[src/rtl/layer_stim_seq.sv]
// Start / need_data sequencer for a conv layer top: programmable delays and pulse
// widths, multi-frame or continuous runs, round-robin request channels, back-pressure.
module layer_stim_seq #(
  parameter int unsigned START_DLY = 2,
  parameter int unsigned START_LEN = 1,
  parameter int unsigned REQ_NUM   = 2,
  parameter int unsigned REQ_LEN   = 1,
  parameter int unsigned REQ_GAP   = 10,
  parameter int unsigned FRAME_NUM = 1,
  parameter int unsigned CH_NUM    = 1,
  parameter int unsigned CNT_W     = 16
) (
  input  logic              clk,
  input  logic              rst,
  input  logic              en,
  input  logic              dut_busy,
  output logic              start,
  output logic [CH_NUM-1:0] need_data,
  output logic [15:0]       frame_idx,
  output logic [CNT_W-1:0]  req_idx,
  output logic              busy,
  output logic              done
);

  localparam int unsigned CH_W = (CH_NUM > 1) ? $clog2(CH_NUM) : 1;

  typedef enum logic [2:0] {
    S_IDLE, S_WAIT, S_START, S_GAP, S_REQ, S_FIN
  } state_t;

  state_t            r_state, w_state_nxt;
  logic [CNT_W-1:0]  r_cnt, w_cnt_nxt;
  logic [CH_W-1:0]   r_ch, w_ch_nxt, w_ch_inc;
  logic [15:0]       r_frame, w_frame_nxt, w_frame_inc;
  logic [CNT_W-1:0]  r_req, w_req_nxt, w_req_inc;
  logic              r_start, w_start_nxt;
  logic [CH_NUM-1:0] r_need, w_need_nxt, w_onehot;
  logic              r_busy, r_done, w_done_nxt;
  logic              w_cnt_last, w_last_req, w_more_frames;

  always_comb begin
    w_onehot = '0;
    for (int i = 0; i < int'(CH_NUM); i++) begin
      w_onehot[i] = (r_ch == CH_W'(i));
    end
  end

  assign w_cnt_last    = (r_cnt == CNT_W'(1));
  assign w_req_inc     = r_req + CNT_W'(1);
  assign w_last_req    = (w_req_inc == CNT_W'(REQ_NUM));
  assign w_frame_inc   = (r_frame == 16'hFFFF) ? r_frame : r_frame + 16'd1;
  assign w_more_frames = (FRAME_NUM == 0) || ((32'(r_frame) + 32'd1) < FRAME_NUM);
  assign w_ch_inc      = (r_ch == CH_W'(CH_NUM - 1)) ? '0 : r_ch + CH_W'(1);

  // Next state plus the registered-output values for the cycle after the edge
  always_comb begin
    w_state_nxt = r_state;
    w_cnt_nxt   = r_cnt;
    w_ch_nxt    = r_ch;
    w_frame_nxt = r_frame;
    w_req_nxt   = r_req;
    w_start_nxt = 1'b0;
    w_need_nxt  = '0;
    w_done_nxt  = 1'b0;

    unique case (r_state)
      S_IDLE: begin
        if (en) begin
          w_frame_nxt = '0;
          w_req_nxt   = '0;
          w_ch_nxt    = '0;
          if (START_DLY == 0) begin
            w_state_nxt = S_START;
            w_cnt_nxt   = CNT_W'(START_LEN);
            w_start_nxt = 1'b1;
          end else begin
            w_state_nxt = S_WAIT;
            w_cnt_nxt   = CNT_W'(START_DLY);
          end
        end
      end
      S_WAIT: begin
        if (w_cnt_last) begin
          w_state_nxt = S_START;
          w_cnt_nxt   = CNT_W'(START_LEN);
          w_start_nxt = 1'b1;
        end else begin
          w_cnt_nxt = r_cnt - CNT_W'(1);
        end
      end
      S_START: begin
        if (w_cnt_last) begin
          w_state_nxt = S_GAP;
          w_cnt_nxt   = CNT_W'(REQ_GAP);
        end else begin
          w_cnt_nxt   = r_cnt - CNT_W'(1);
          w_start_nxt = 1'b1;
        end
      end
      S_GAP: begin
        // Back-pressure only matters once the gap has fully elapsed
        if (w_cnt_last) begin
          if (!dut_busy) begin
            w_state_nxt = S_REQ;
            w_cnt_nxt   = CNT_W'(REQ_LEN);
            w_need_nxt  = w_onehot;
          end
        end else begin
          w_cnt_nxt = r_cnt - CNT_W'(1);
        end
      end
      S_REQ: begin
        if (w_cnt_last) begin
          w_ch_nxt  = w_ch_inc;
          w_req_nxt = w_req_inc;
          if (w_last_req) begin
            w_frame_nxt = w_frame_inc;
            if (w_more_frames) begin
              w_req_nxt   = '0;
              w_state_nxt = S_START;
              w_cnt_nxt   = CNT_W'(START_LEN);
              w_start_nxt = 1'b1;
            end else begin
              w_state_nxt = S_FIN;
              w_cnt_nxt   = '0;
              w_done_nxt  = 1'b1;
            end
          end else begin
            w_state_nxt = S_GAP;
            w_cnt_nxt   = CNT_W'(REQ_GAP);
          end
        end else begin
          w_cnt_nxt  = r_cnt - CNT_W'(1);
          w_need_nxt = w_onehot;
        end
      end
      S_FIN: begin
        w_state_nxt = S_IDLE;
      end
      default: begin
        w_state_nxt = S_IDLE;
      end
    endcase

    // Abort: indices are kept for debug, everything else drops
    if ((r_state != S_IDLE) && !en) begin
      w_state_nxt = S_IDLE;
      w_cnt_nxt   = '0;
      w_ch_nxt    = r_ch;
      w_frame_nxt = r_frame;
      w_req_nxt   = r_req;
      w_start_nxt = 1'b0;
      w_need_nxt  = '0;
      w_done_nxt  = 1'b0;
    end
  end

  always_ff @(posedge clk) begin
    if (!rst) begin
      r_state <= S_IDLE;
      r_cnt   <= '0;
      r_ch    <= '0;
      r_frame <= '0;
      r_req   <= '0;
      r_start <= 1'b0;
      r_need  <= '0;
      r_busy  <= 1'b0;
      r_done  <= 1'b0;
    end else begin
      r_state <= w_state_nxt;
      r_cnt   <= w_cnt_nxt;
      r_ch    <= w_ch_nxt;
      r_frame <= w_frame_nxt;
      r_req   <= w_req_nxt;
      r_start <= w_start_nxt;
      r_need  <= w_need_nxt;
      r_busy  <= (w_state_nxt != S_IDLE);
      r_done  <= w_done_nxt;
    end
  end

  assign start     = r_start;
  assign need_data = r_need;
  assign frame_idx = r_frame;
  assign req_idx   = r_req;
  assign busy      = r_busy;
  assign done      = r_done;

endmodule

[config.mk]
export PLATFORM = asap7
export DESIGN_NAME = layer_stim_seq
export DESIGN_NICKNAME = d
export VERILOG_FILES = /design/src/rtl/layer_stim_seq.sv
export SDC_FILE = /design/constraint.sdc
export NUM_CORES = 1
export LEC_CHECK = 0
export BUFFER_PORTS_ARGS = -buffer_cell BUFx2_ASAP7_75t_R
export CAP_MARGIN = 10
export CORE_ASPECT_RATIO = 2
export CORE_MARGIN = 1
export CORE_UTILIZATION = 25
export CORNER = BC
export CTS_CLUSTER_DIAMETER = 5
export DETAILED_ROUTE_END_ITERATION = 8
export GPL_TIMING_DRIVEN = 0
export PLACE_DENSITY = 0.5
export SLEW_MARGIN = 10
export SYNTH_ARGS = -nofsm -noshare
export SYNTH_HDL_FRONTEND = slang
export SYNTH_SLANG_ARGS = --single-unit
[constraint.sdc]
# times in ps, capacitances in fF
create_clock -name clk -period 250 [get_ports clk]
set_input_delay 25 -clock clk [delete_from_list [all_inputs] [get_ports clk]]
set_output_delay 25 -clock clk [all_outputs]
set_load 2 [all_outputs]
==> results of run 1 <==
per-layer routing:
| layer | vias to the layer above | wire length, um |
|---|---|---|
| M1 | 1595 | - |
| M2 | 2233 | 397 |
| M3 | 157 | 760 |
| M4 | 34 | 59 |
| M5 | 0 | 40 |
| M6 | 0 | 0 |
| M7 | - | 0 |
worst max path at each step:
stage	startpoint	endpoint	slack (ps)	cells past startpoint
after floorplan	frame_idx[6]	frame_idx[3]	-2	8
after global placement	frame_idx[6]	frame_idx[9]	-25	8
after detailed placement	frame_idx[0]	frame_idx[9]	-25	8
after CTS	frame_idx[4]	frame_idx[8]	-12	8
after global routing	frame_idx[0]	frame_idx[8]	-9	8
final	frame_idx[0]	frame_idx[8]	-3	8
Yosys cell counts, types with 3 or more instances:
cell	instances	area, sq um
AOI21x1	7	0.816
AND3x1	38	3.32
OR2x2	4	0.350
DFFHQNx1	55	16.0
XNOR2x2	13	2.08
AND2x2	36	3.15
OR3x1	14	1.22
NOR3x1	3	0.481
OA21x2	24	2.45
INVx1	47	2.06
NOR2x1	19	1.66
NAND2x1	17	1.49
OAI21x1	3	0.350
AND5x1	10	1.17
AO22x1	5	0.656
OR4x1	12	1.22
AO32x1	7	0.816
AND4x1	14	1.43
AO21x1	27	2.36
OA211x2	14	1.63
BUFx2	11	0.802
power groups by stage:
| stage | logic, W | clock network (W) | registers [W] |
|---|---|---|---|
| finish | 0.000193 | 0.000244 | 0.000366 |
| global route | 0.000201 | 0.000256 | 0.000367 |
| CTS | 0.000186 | 0.000249 | 0.000366 |
| detailed placement | 0.000174 | 0 | 0.000382 |
| global placement | 0.000173 | 0 | 0.000382 |
| floorplan | 0.000157 | 0 | 0.000380 |
cells by family (layout without fill, tap and decap cells):
group                     Yosys count  count (layout)  synth area share [%]
xor gates and xnor gates           13              13                  4.19
DFF                                55              55                  32.2
AOI/OAI and AO/OA                  96              96                  21.4
and+or+nand+nor                   179             179                  35.5
buffers and inverters              62             138                  6.62
layout by cell type, fill, tap and decap left out, drive strengths merged, types with 2 or more instances in the layout:
cell | synthesis | layout
NAND2 | 17 | 17
OAI21 | 3 | 3
NOR3 | 4 | 4
XNOR2 | 13 | 13
AO22 | 5 | 5
OA211 | 14 | 14
BUF | 15 | 91
AND4 | 14 | 14
OA21 | 24 | 24
AND2 | 36 | 36
NOR2 | 19 | 19
NAND3 | 3 | 3
OR2 | 5 | 5
INV | 47 | 47
AO21 | 28 | 28
OR4 | 13 | 13
AOI21 | 7 | 7
OR3 | 16 | 16
AND5 | 12 | 12
OAI22 | 2 | 2
AO32 | 7 | 7
DFFHQN | 55 | 55
OR5 | 2 | 2
AND3 | 38 | 38
critical path, stage by stage, from the launching register on:
cell	delay (ps)
DFFHQNx2	45
OR5x1	39
OR4x1	34
OR4x1	34
NAND3x2	19
NOR3x2	15
BUFx6f	18
OA211x2	22
OA211x2	22
sequential cells by signal (all words and copies together) (netlist names):
signal / flops
r_state: 3
done: 1
busy: 1
frame_idx: 16
r_cnt: 16
need_data: 1
start: 1
req_idx: 16
cell type report:
cell class / count / area [sq um]
multi-input cells: 288 / 30.9
fillers: 955 / 134
flip-flops and latches: 55 / 16.2
repair buffers: 68 / 5.44
well taps: 146 / 4.26
clock buffers: 8 / 1.21
plain buffers: 15 / 1.40
inverters: 47 / 2.06
timing repair:
action                     in CTS  in global routing
setup buffers                  16                 13
hold buffers                    0                  0
pin swaps                      10                  6
setup endpoints to repair      22                 20
gates resized for setup        15                 11
through the flow:
stage	instance area, sq um	setup WS [ps]
global route	61.5	-9.21
global placement	57.0	-25.1
finish	61.5	-2.98
floorplan	49.9	-2.48
detailed placement	57.0	-24.9
CTS	60.0	-11.5
==> reports/qor.yml, run 1 <==
outcome:
  status: "finished, violations left"
  violations: "setup timing"
placed_design:
  placed_cells: 590
  portBuffers: 39
  post-dp-hpwl_um: 963
  gp_congestion: 0.544
run:
  cap_violations: 0
layout:
  nNetsFinal: 484
  drive_gt1_share_pct: 44.5
  area_growth_pct: 23.5
  final_cells: 627
  post-route-util_pct: 31.4
  diodes: 0
timing:
  max_freq_ghz: 3.95
  hold_viol_final: 0
  whs_ps: 15.4
  tightest_slew_ps: 78.5
  fin_skew_ps: 4.18
  slew_viol_final: 0
  finalSetupTns_ps: -7.87
  finalCritPeriodShare_pct: 101
  maxSlewHeadroom_pct: 75.5
  rsz0062_at_grt: "true"
  period_minus_slack_ps: 253
  setup_viol: 6
  setup_ws_ps: -2.98
pwr:
  power_w: 0.000803
  p_clk_share_pct: 30.4
  irDropWorstVdd_mv: 3.86
  p_leak_nw: 43.1
  p_per_area_mw_per_mm2: 13100
  comb_power_share_pct: 24.1
  power.switching_w: 0.000219
  p_int_w: 0.000584
  swShare_pct: 27.3
  seqPwrFrac_pct: 45.6
yosys:
  syn-num-nets: 409
  synth_cells: 405
  ys.flop_type: "DFFHQNx1"
  yosys_warnings: 1
  async_flop_share_pct: 0
  syn_avg_cell_area_sq_um: 0.123
  synth.distinct_cells: 41
  ys_ff_latch: 55
  syn_area_sq_um: 49.8
  seq_area_frac_synth_pct: 32.2
hold_path:
  hp-start: "rst"
  worstHoldPathCells: 3
  whs_endpoint: "r_cnt[3]"
  hp-class: "input pin to flop"
die:
  start_util_pct: 25.4
  rows: 73
  dieArea_sq_um: 263
  dieWidth_um: 12.0
  core_sq_um: 196
  io_pins: 40
  die_h_um: 22.0
drt:
  dr.first_iter.drc_count: 48
  drc: 0
  vias_per_cell: 6.41
  drtPass1Iterations: 3
  routed_wl_mm: 1.26
  vias: 4019
  ant_nets: 0
  wl_per_cell_um: 2.01
worst_setup_path:
  r2r_start: "frame_idx[0]"
  path_max_fanout: 8
  cp-end-kind: "flop"
  reg2reg_to: "frame_idx[8]"
  reg2regPathDepth: 8
  arrival_ps: 298
  r2r_setup_slack_ps: -3
  setup.worst_path.start_class: "flop"
  crit_required_ps: 295
  critPathKind: "flop to flop"
global_route:
  grt_pass1_vias: 3895
  global_route.usage.m2_pct: 9.59
  grt_max_degree: 17
  gr-usage-m4_pct: 1.07
  grt_pass1_wl_mm: 1.95
  overflow: 0
  grt_util_m3_pct: 14.8
  top_usage_layer: "M3"
  track_usage_pct: 5.78
clock_tree:
  cts_tree: "done"
  cts_sinks: 55
  path_clk_slew_ps: 25
  clk_latency_ps: 47
  cts_made_buffers: 5
  cts_max_level: 2
  clock-root-buffer: "BUFx4"
  clk_path_buf_depth: 2
Power figures use the tool's default switching activity.
==> run 2: changes to the inputs <==
--- a/config.mk
+++ b/config.mk
@@ -5,7 +5,7 @@
 export SDC_FILE = /design/constraint.sdc
 export NUM_CORES = 1
 export LEC_CHECK = 0
-export BUFFER_PORTS_ARGS = -buffer_cell BUFx2_ASAP7_75t_R
+export BUFFER_PORTS_ARGS = -buffer_cell BUFx4_ASAP7_75t_R
 export CAP_MARGIN = 10
 export CORE_ASPECT_RATIO = 2
 export CORE_MARGIN = 1
@@ -19,3 +19,4 @@
 export SYNTH_ARGS = -nofsm -noshare
 export SYNTH_HDL_FRONTEND = slang
 export SYNTH_SLANG_ARGS = --single-unit
+export TNS_END_PERCENT = 30
==> reports/qor.yml, run 2 (synthesis gave the netlist of run 1 again) <==
drt:
  drtPass1Iterations: 4
  drc: 0
  vias_per_cell: 6.46
  routed_wl_mm: 1.36
  dr.first_iter.drc_count: 58
  dr_wl_m4_um: 57
  wl_m3_um: 831
  wl_m2_um: 435
  wl_per_cell_um: 2.14
  ant_nets: 0
  vias: 4109
timing:
  setup_viol: 0
  tightest_slew_ps: 80.5
  hold_viol_final: 0
  finalCritPeriodShare_pct: 99.6
  fin_skew_ps: 3.18
  maxSlewHeadroom_pct: 74.8
  period_minus_slack_ps: 249
  max_freq_ghz: 4.02
  rsz0062_at_grt: "true"
  whs_ps: 21.2
  slew_viol_final: 0
layout:
  post-route-util_pct: 32.3
  final_cells: 636
  area_growth_pct: 27.2
  final_common_cell: "INVx1"
  layout_common_cells: "47 x INVx1, 44 x BUFx4, 43 x DFFHQNx1"
  nNetsFinal: 494
  drive_gt1_share_pct: 45.7
  nFillCells: 1001
  diodes: 0
die:
  io_pins: 40
  die_h_um: 22.0
  start_util_pct: 25.4
  dieArea_sq_um: 263
  rows: 73
  core_sq_um: 196
  dieWidth_um: 12.0
global_route:
  gr-usage-m4_pct: 0.954
  top_usage_layer: "M3"
  grt_pass1_wl_mm: 2.08
  global_route.usage.m2_pct: 10.4
  overflow: 0
  grt_max_degree: 16
  grt_util_m3_pct: 16.1
  grt_pass1_vias: 3996
  track_usage_pct: 6.22
worst_setup_path:
  worstPathCellList: "OR5x1 -> OR4x1 -> OR4x1 -> NAND3x2 -> NOR3x2 -> BUFx6f -> OAI22x1 -> AO32x1"
  max_stage_delay_ps: 42
  cp_top_family: "simple AND/OR/NAND/NOR gates"
  arrival_ps: 287
  cp-end-kind: "flop"
  worst-path-buf-inv: 1
  crit_required_ps: 288
  path_max_fanout: 6
  setup.worst_path.start_class: "flop"
  critPathKind: "flop to flop"
  crit_slowest_cell: "DFFHQNx1"
  crit_top_cell: "OR4x1"
clock_tree:
  path_clk_slew_ps: 23
  cts_tree: "done"
  clk_latency_ps: 46
  cts_made_buffers: 5
  clock-root-buffer: "BUFx4"
  clk_path_buf_depth: 2
  cts_sinks: 55
  cts_max_level: 2
placed_design:
  post-dp-hpwl_um: 995
  gp_congestion: 0.547
  placed_cells: 590
  portBuffers: 39
pwr:
  p_per_area_mw_per_mm2: 11500
  irDropWorstVdd_mv: 3.08
  p_leak_nw: 45.4
run:
  cap_violations: 0
outcome:
  status: "finished, final reports clean"
hold_path:
  hp-class: "input pin to flop"
## run 2: power breakdown
part           switching, W  total, W  leakage, nW  internal (W)
clock network      0.000112  0.000168        0.473     0.0000560
logic             0.0000941  0.000195         35.4      0.000101
registers         0.0000124  0.000365         9.58      0.000352
## run 2: final timing paths
kind	from	to	slack, ps	depth (start not counted)
setup / recovery	frame_idx[2]	frame_idx[4]	1	8
hold / removal	rst	r_cnt[3]	21	3
setup reg to reg	frame_idx[2]	frame_idx[4]	1	8
hold reg to reg	frame_idx[13]	frame_idx[13]	47	1
## run 2: layer usage
layer | vias to the layer above | share of wire, %
M5 | 0 | 2.8
M2 | 2275 | 32
M7 | - | 0
M6 | 0 | 0
M4 | 39 | 4.2
M3 | 176 | 61
M1 | 1619 | -
## run 2: repair_timing
action | in CTS | in global routing
hold buffers | 0 | 0
setup endpoints to repair | 23 | 19
endpoints found under the hold margin | 0 | 0
gates resized for setup | 21 | 12
gates cloned | 3 | 0
setup buffers | 22 | 14
pin swaps | 12 | 13
## run 2: area by class of cell
class / instances / area [sq um] / share of cell area (%)
Buffer: 15 / 1.37 / 2.17
Multi-Input combinational cell: 290 / 31.4 / 49.7
Tap cell: 146 / 4.26 / 6.73
Inverter: 47 / 2.06 / 3.25
Sequential cell: 55 / 16.2 / 25.6
Clock buffer: 6 / 0.583 / 0.922
Clock inverter: 1 / 0.0729 / 0.115
Timing Repair Buffer: 76 / 7.30 / 11.5
## run 2: through the flow
step	setup WS, ps	instance area, sq um	total power (W)	setup TNS [ps]
floorplan	-2.50	49.9	0.000536	-9.89
global placement	-22.1	58.1	0.000556	-299
detailed placement	-22.5	58.1	0.000558	-318
CTS	-6.09	61.5	0.000728	-31.2
global route	-4.76	63.3	0.000748	-29.3
finish	1.07	63.3	0.000728	0
## run 2: tightest hold or removal path: cells and delay by family
kind            cells  cell delay, ps
compound gates      1              18
buf+inv             1              16
simple gates        1              18
==> run 3: changes to the inputs <==
--- a/config.mk
+++ b/config.mk
@@ -5,7 +5,6 @@
 export SDC_FILE = /design/constraint.sdc
 export NUM_CORES = 1
 export LEC_CHECK = 0
-export BUFFER_PORTS_ARGS = -buffer_cell BUFx4_ASAP7_75t_R
 export CAP_MARGIN = 10
 export CORE_ASPECT_RATIO = 2
 export CORE_MARGIN = 1
@@ -13,8 +12,9 @@
 export CORNER = BC
 export CTS_CLUSTER_DIAMETER = 5
 export DETAILED_ROUTE_END_ITERATION = 8
+export DONT_BUFFER_PORTS = 1
 export GPL_TIMING_DRIVEN = 0
-export PLACE_DENSITY = 0.5
+export PLACE_DENSITY = 0.52
 export SLEW_MARGIN = 10
 export SYNTH_ARGS = -nofsm -noshare
 export SYNTH_HDL_FRONTEND = slang
==> reports/qor.yml, run 3 (synthesis gave the netlist of run 1 again) <==
outcome:
  violations: "setup timing"
  status: "finished, violations left"
layout:
  nFillCells: 917
  diodes: 0
  drive_gt1_share_pct: 38.4
  area_growth_pct: 15.6
  post-route-util_pct: 29.4
  final_common_cell: "INVx1"
  nNetsFinal: 438
  layout_common_cells: "46 x INVx1, 43 x DFFHQNx1, 37 x AND3x1"
pwr:
  power_w: 0.000722
  irDropWorstVdd_mv: 3.78
  p_per_area_mw_per_mm2: 12500
  p_leak_nw: 38.8
drt:
  routed_wl_mm: 1.28
  vias_per_cell: 6.49
  drtPass1Iterations: 4
  drc: 0
  vias: 3769
  wl_per_cell_um: 2.20
  dr.first_iter.drc_count: 71
  ant_nets: 0
die:
  io_pins: 40
  dieWidth_um: 12.0
  core_sq_um: 196
  die_h_um: 22.0
  rows: 73
  dieArea_sq_um: 263
  start_util_pct: 25.4
timing:
  hold_viol_final: 0
  period_minus_slack_ps: 257
  finalCritPeriodShare_pct: 103
  rsz0062_at_grt: "true"
  maxSlewHeadroom_pct: 74.0
  setup_viol: 9
  max_freq_ghz: 3.90
  slew_viol_final: 0
  tightest_slew_ps: 83.2
  finalSetupTns_ps: -32.5
  whs_ps: 6.11
  fin_skew_ps: 4.62
  setup_ws_ps: -6.72
clock_tree:
  cts_sinks: 55
  clock-root-buffer: "BUFx4"
  cts_made_buffers: 5
  clk_path_buf_depth: 2
  cts_max_level: 2
  clk_latency_ps: 47
  cts_tree: "done"
  path_clk_slew_ps: 26
worst_setup_path:
  r2r_start: "req_idx[1]"
  reg2regPathDepth: 9
  cp-end-kind: "flop"
  worstPathCellList: "OR4x1 -> BUFx6f -> NOR3x2 -> XNOR2x2 -> AO211x2 -> NOR3x2 -> BUFx6f -> AND5x1 -> OA31x2"
  cp-startpoint: "req_idx[1]"
  arrival_ps: 295
  critPathKind: "flop to flop"
  setup.worst_path.start_class: "flop"
  crit_required_ps: 288
  max_stage_delay_ps: 47
  path_max_fanout: 9
  reg2reg_to: "frame_idx[2]"
  r2r_setup_slack_ps: -7
  crit_slowest_cell: "DFFHQNx2"
global_route:
  grt_pass1_wl_mm: 1.94
  overflow: 0
  track_usage_pct: 5.85
  grt_pass1_vias: 3701
  grt_max_degree: 17
placed_design:
  portBuffers: 0
  gp_congestion: 0.559
  dp_slack_ps: -23.0
  post-dp-hpwl_um: 985
hold_path:
  whs_endpoint: "frame_idx[0]"
  worstHoldPathCells: 3
  hp-class: "input pin to flop"
  hp-start: "rst"
run:
  cap_violations: 0
## run 3: cell types whose count changed in the layout (fill, tap and decap cells not counted), sizes merged
cell,change
OR3,-1
BUF,-54
INV,+1
NOR3,-1
## run 3: timing repair
item | in CTS | in global routing
pin swaps | 7 | 4
resized for setup | 21 | 4
endpoints found under the hold margin | 0 | 1
hold buffers | 0 | 1
setup endpoints to repair | 24 | 17
setup buffers | 10 | 11
## run 3: critical path, delay by kind of cell, from the launching register on
| kind | cells | cell delay (ps) |
|---|---|---|
| flip-flops | 1 | 47 |
| AO/OA/AOI/OAI | 2 | 43 |
| AND/OR/NAND/NOR | 4 | 88 |
| buffers and inverters | 2 | 35 |
| XOR/XNOR | 1 | 31 |
## run 3: worst max-delay path by stage
| stage | end | cells after the start |
|---|---|---|
| floorplan | frame_idx[3] | 8 |
| global placement | frame_idx[4] | 9 |
| detailed placement | frame_idx[4] | 9 |
| CTS | frame_idx[11] | 8 |
| global route | frame_idx[2] | 8 |
| finish | frame_idx[2] | 9 |
## run 3: through the flow
stage	cells	cell area, sq um
2_1_floorplan	405	49.9
3_3_place_gp	551	54.2
3_5_place_dp	551	54.2
4_1_cts	569	56.4
5_1_grt	581	57.5
6_report	581	57.5
## run 3: routing by layer
layer / up-vias / wire [um] / part of all wire, % / GRT usage [%]
M4: 42 / 77 / 6.0 / 1.70
M6: 0 / 0 / 0 / 0
M2: 2047 / 377 / 30 / 8.83
M1: 1503 / - / - / -
M3: 177 / 768 / 60 / 15.2
M5: 0 / 52 / 4.1 / 2.06
M7: - / 0 / 0 / 0
## run 3: area by class of cell
type | count | area [sq um] | area share, %
Tap cell | 146 | 4.26 | 7.40
Inverter | 47 | 2.07 | 3.60
Clock buffer | 6 | 0.583 | 1.01
Clock inverter | 2 | 0.146 | 0.253
Buffer | 15 | 1.33 | 2.31
Timing Repair Buffer | 22 | 1.97 | 3.42
Sequential cell | 55 | 16.2 | 28.2
Multi-Input combinational cell | 288 | 31.0 | 53.8
## run 3: power by group
part	leakage (nW)	internal, W	switching, W
combinational	28.7	0.0000926	0.0000878
clock	0.522	0.0000582	0.000115
sequential	9.58	0.000353	0.0000152
total	38.8	0.000503	0.000218
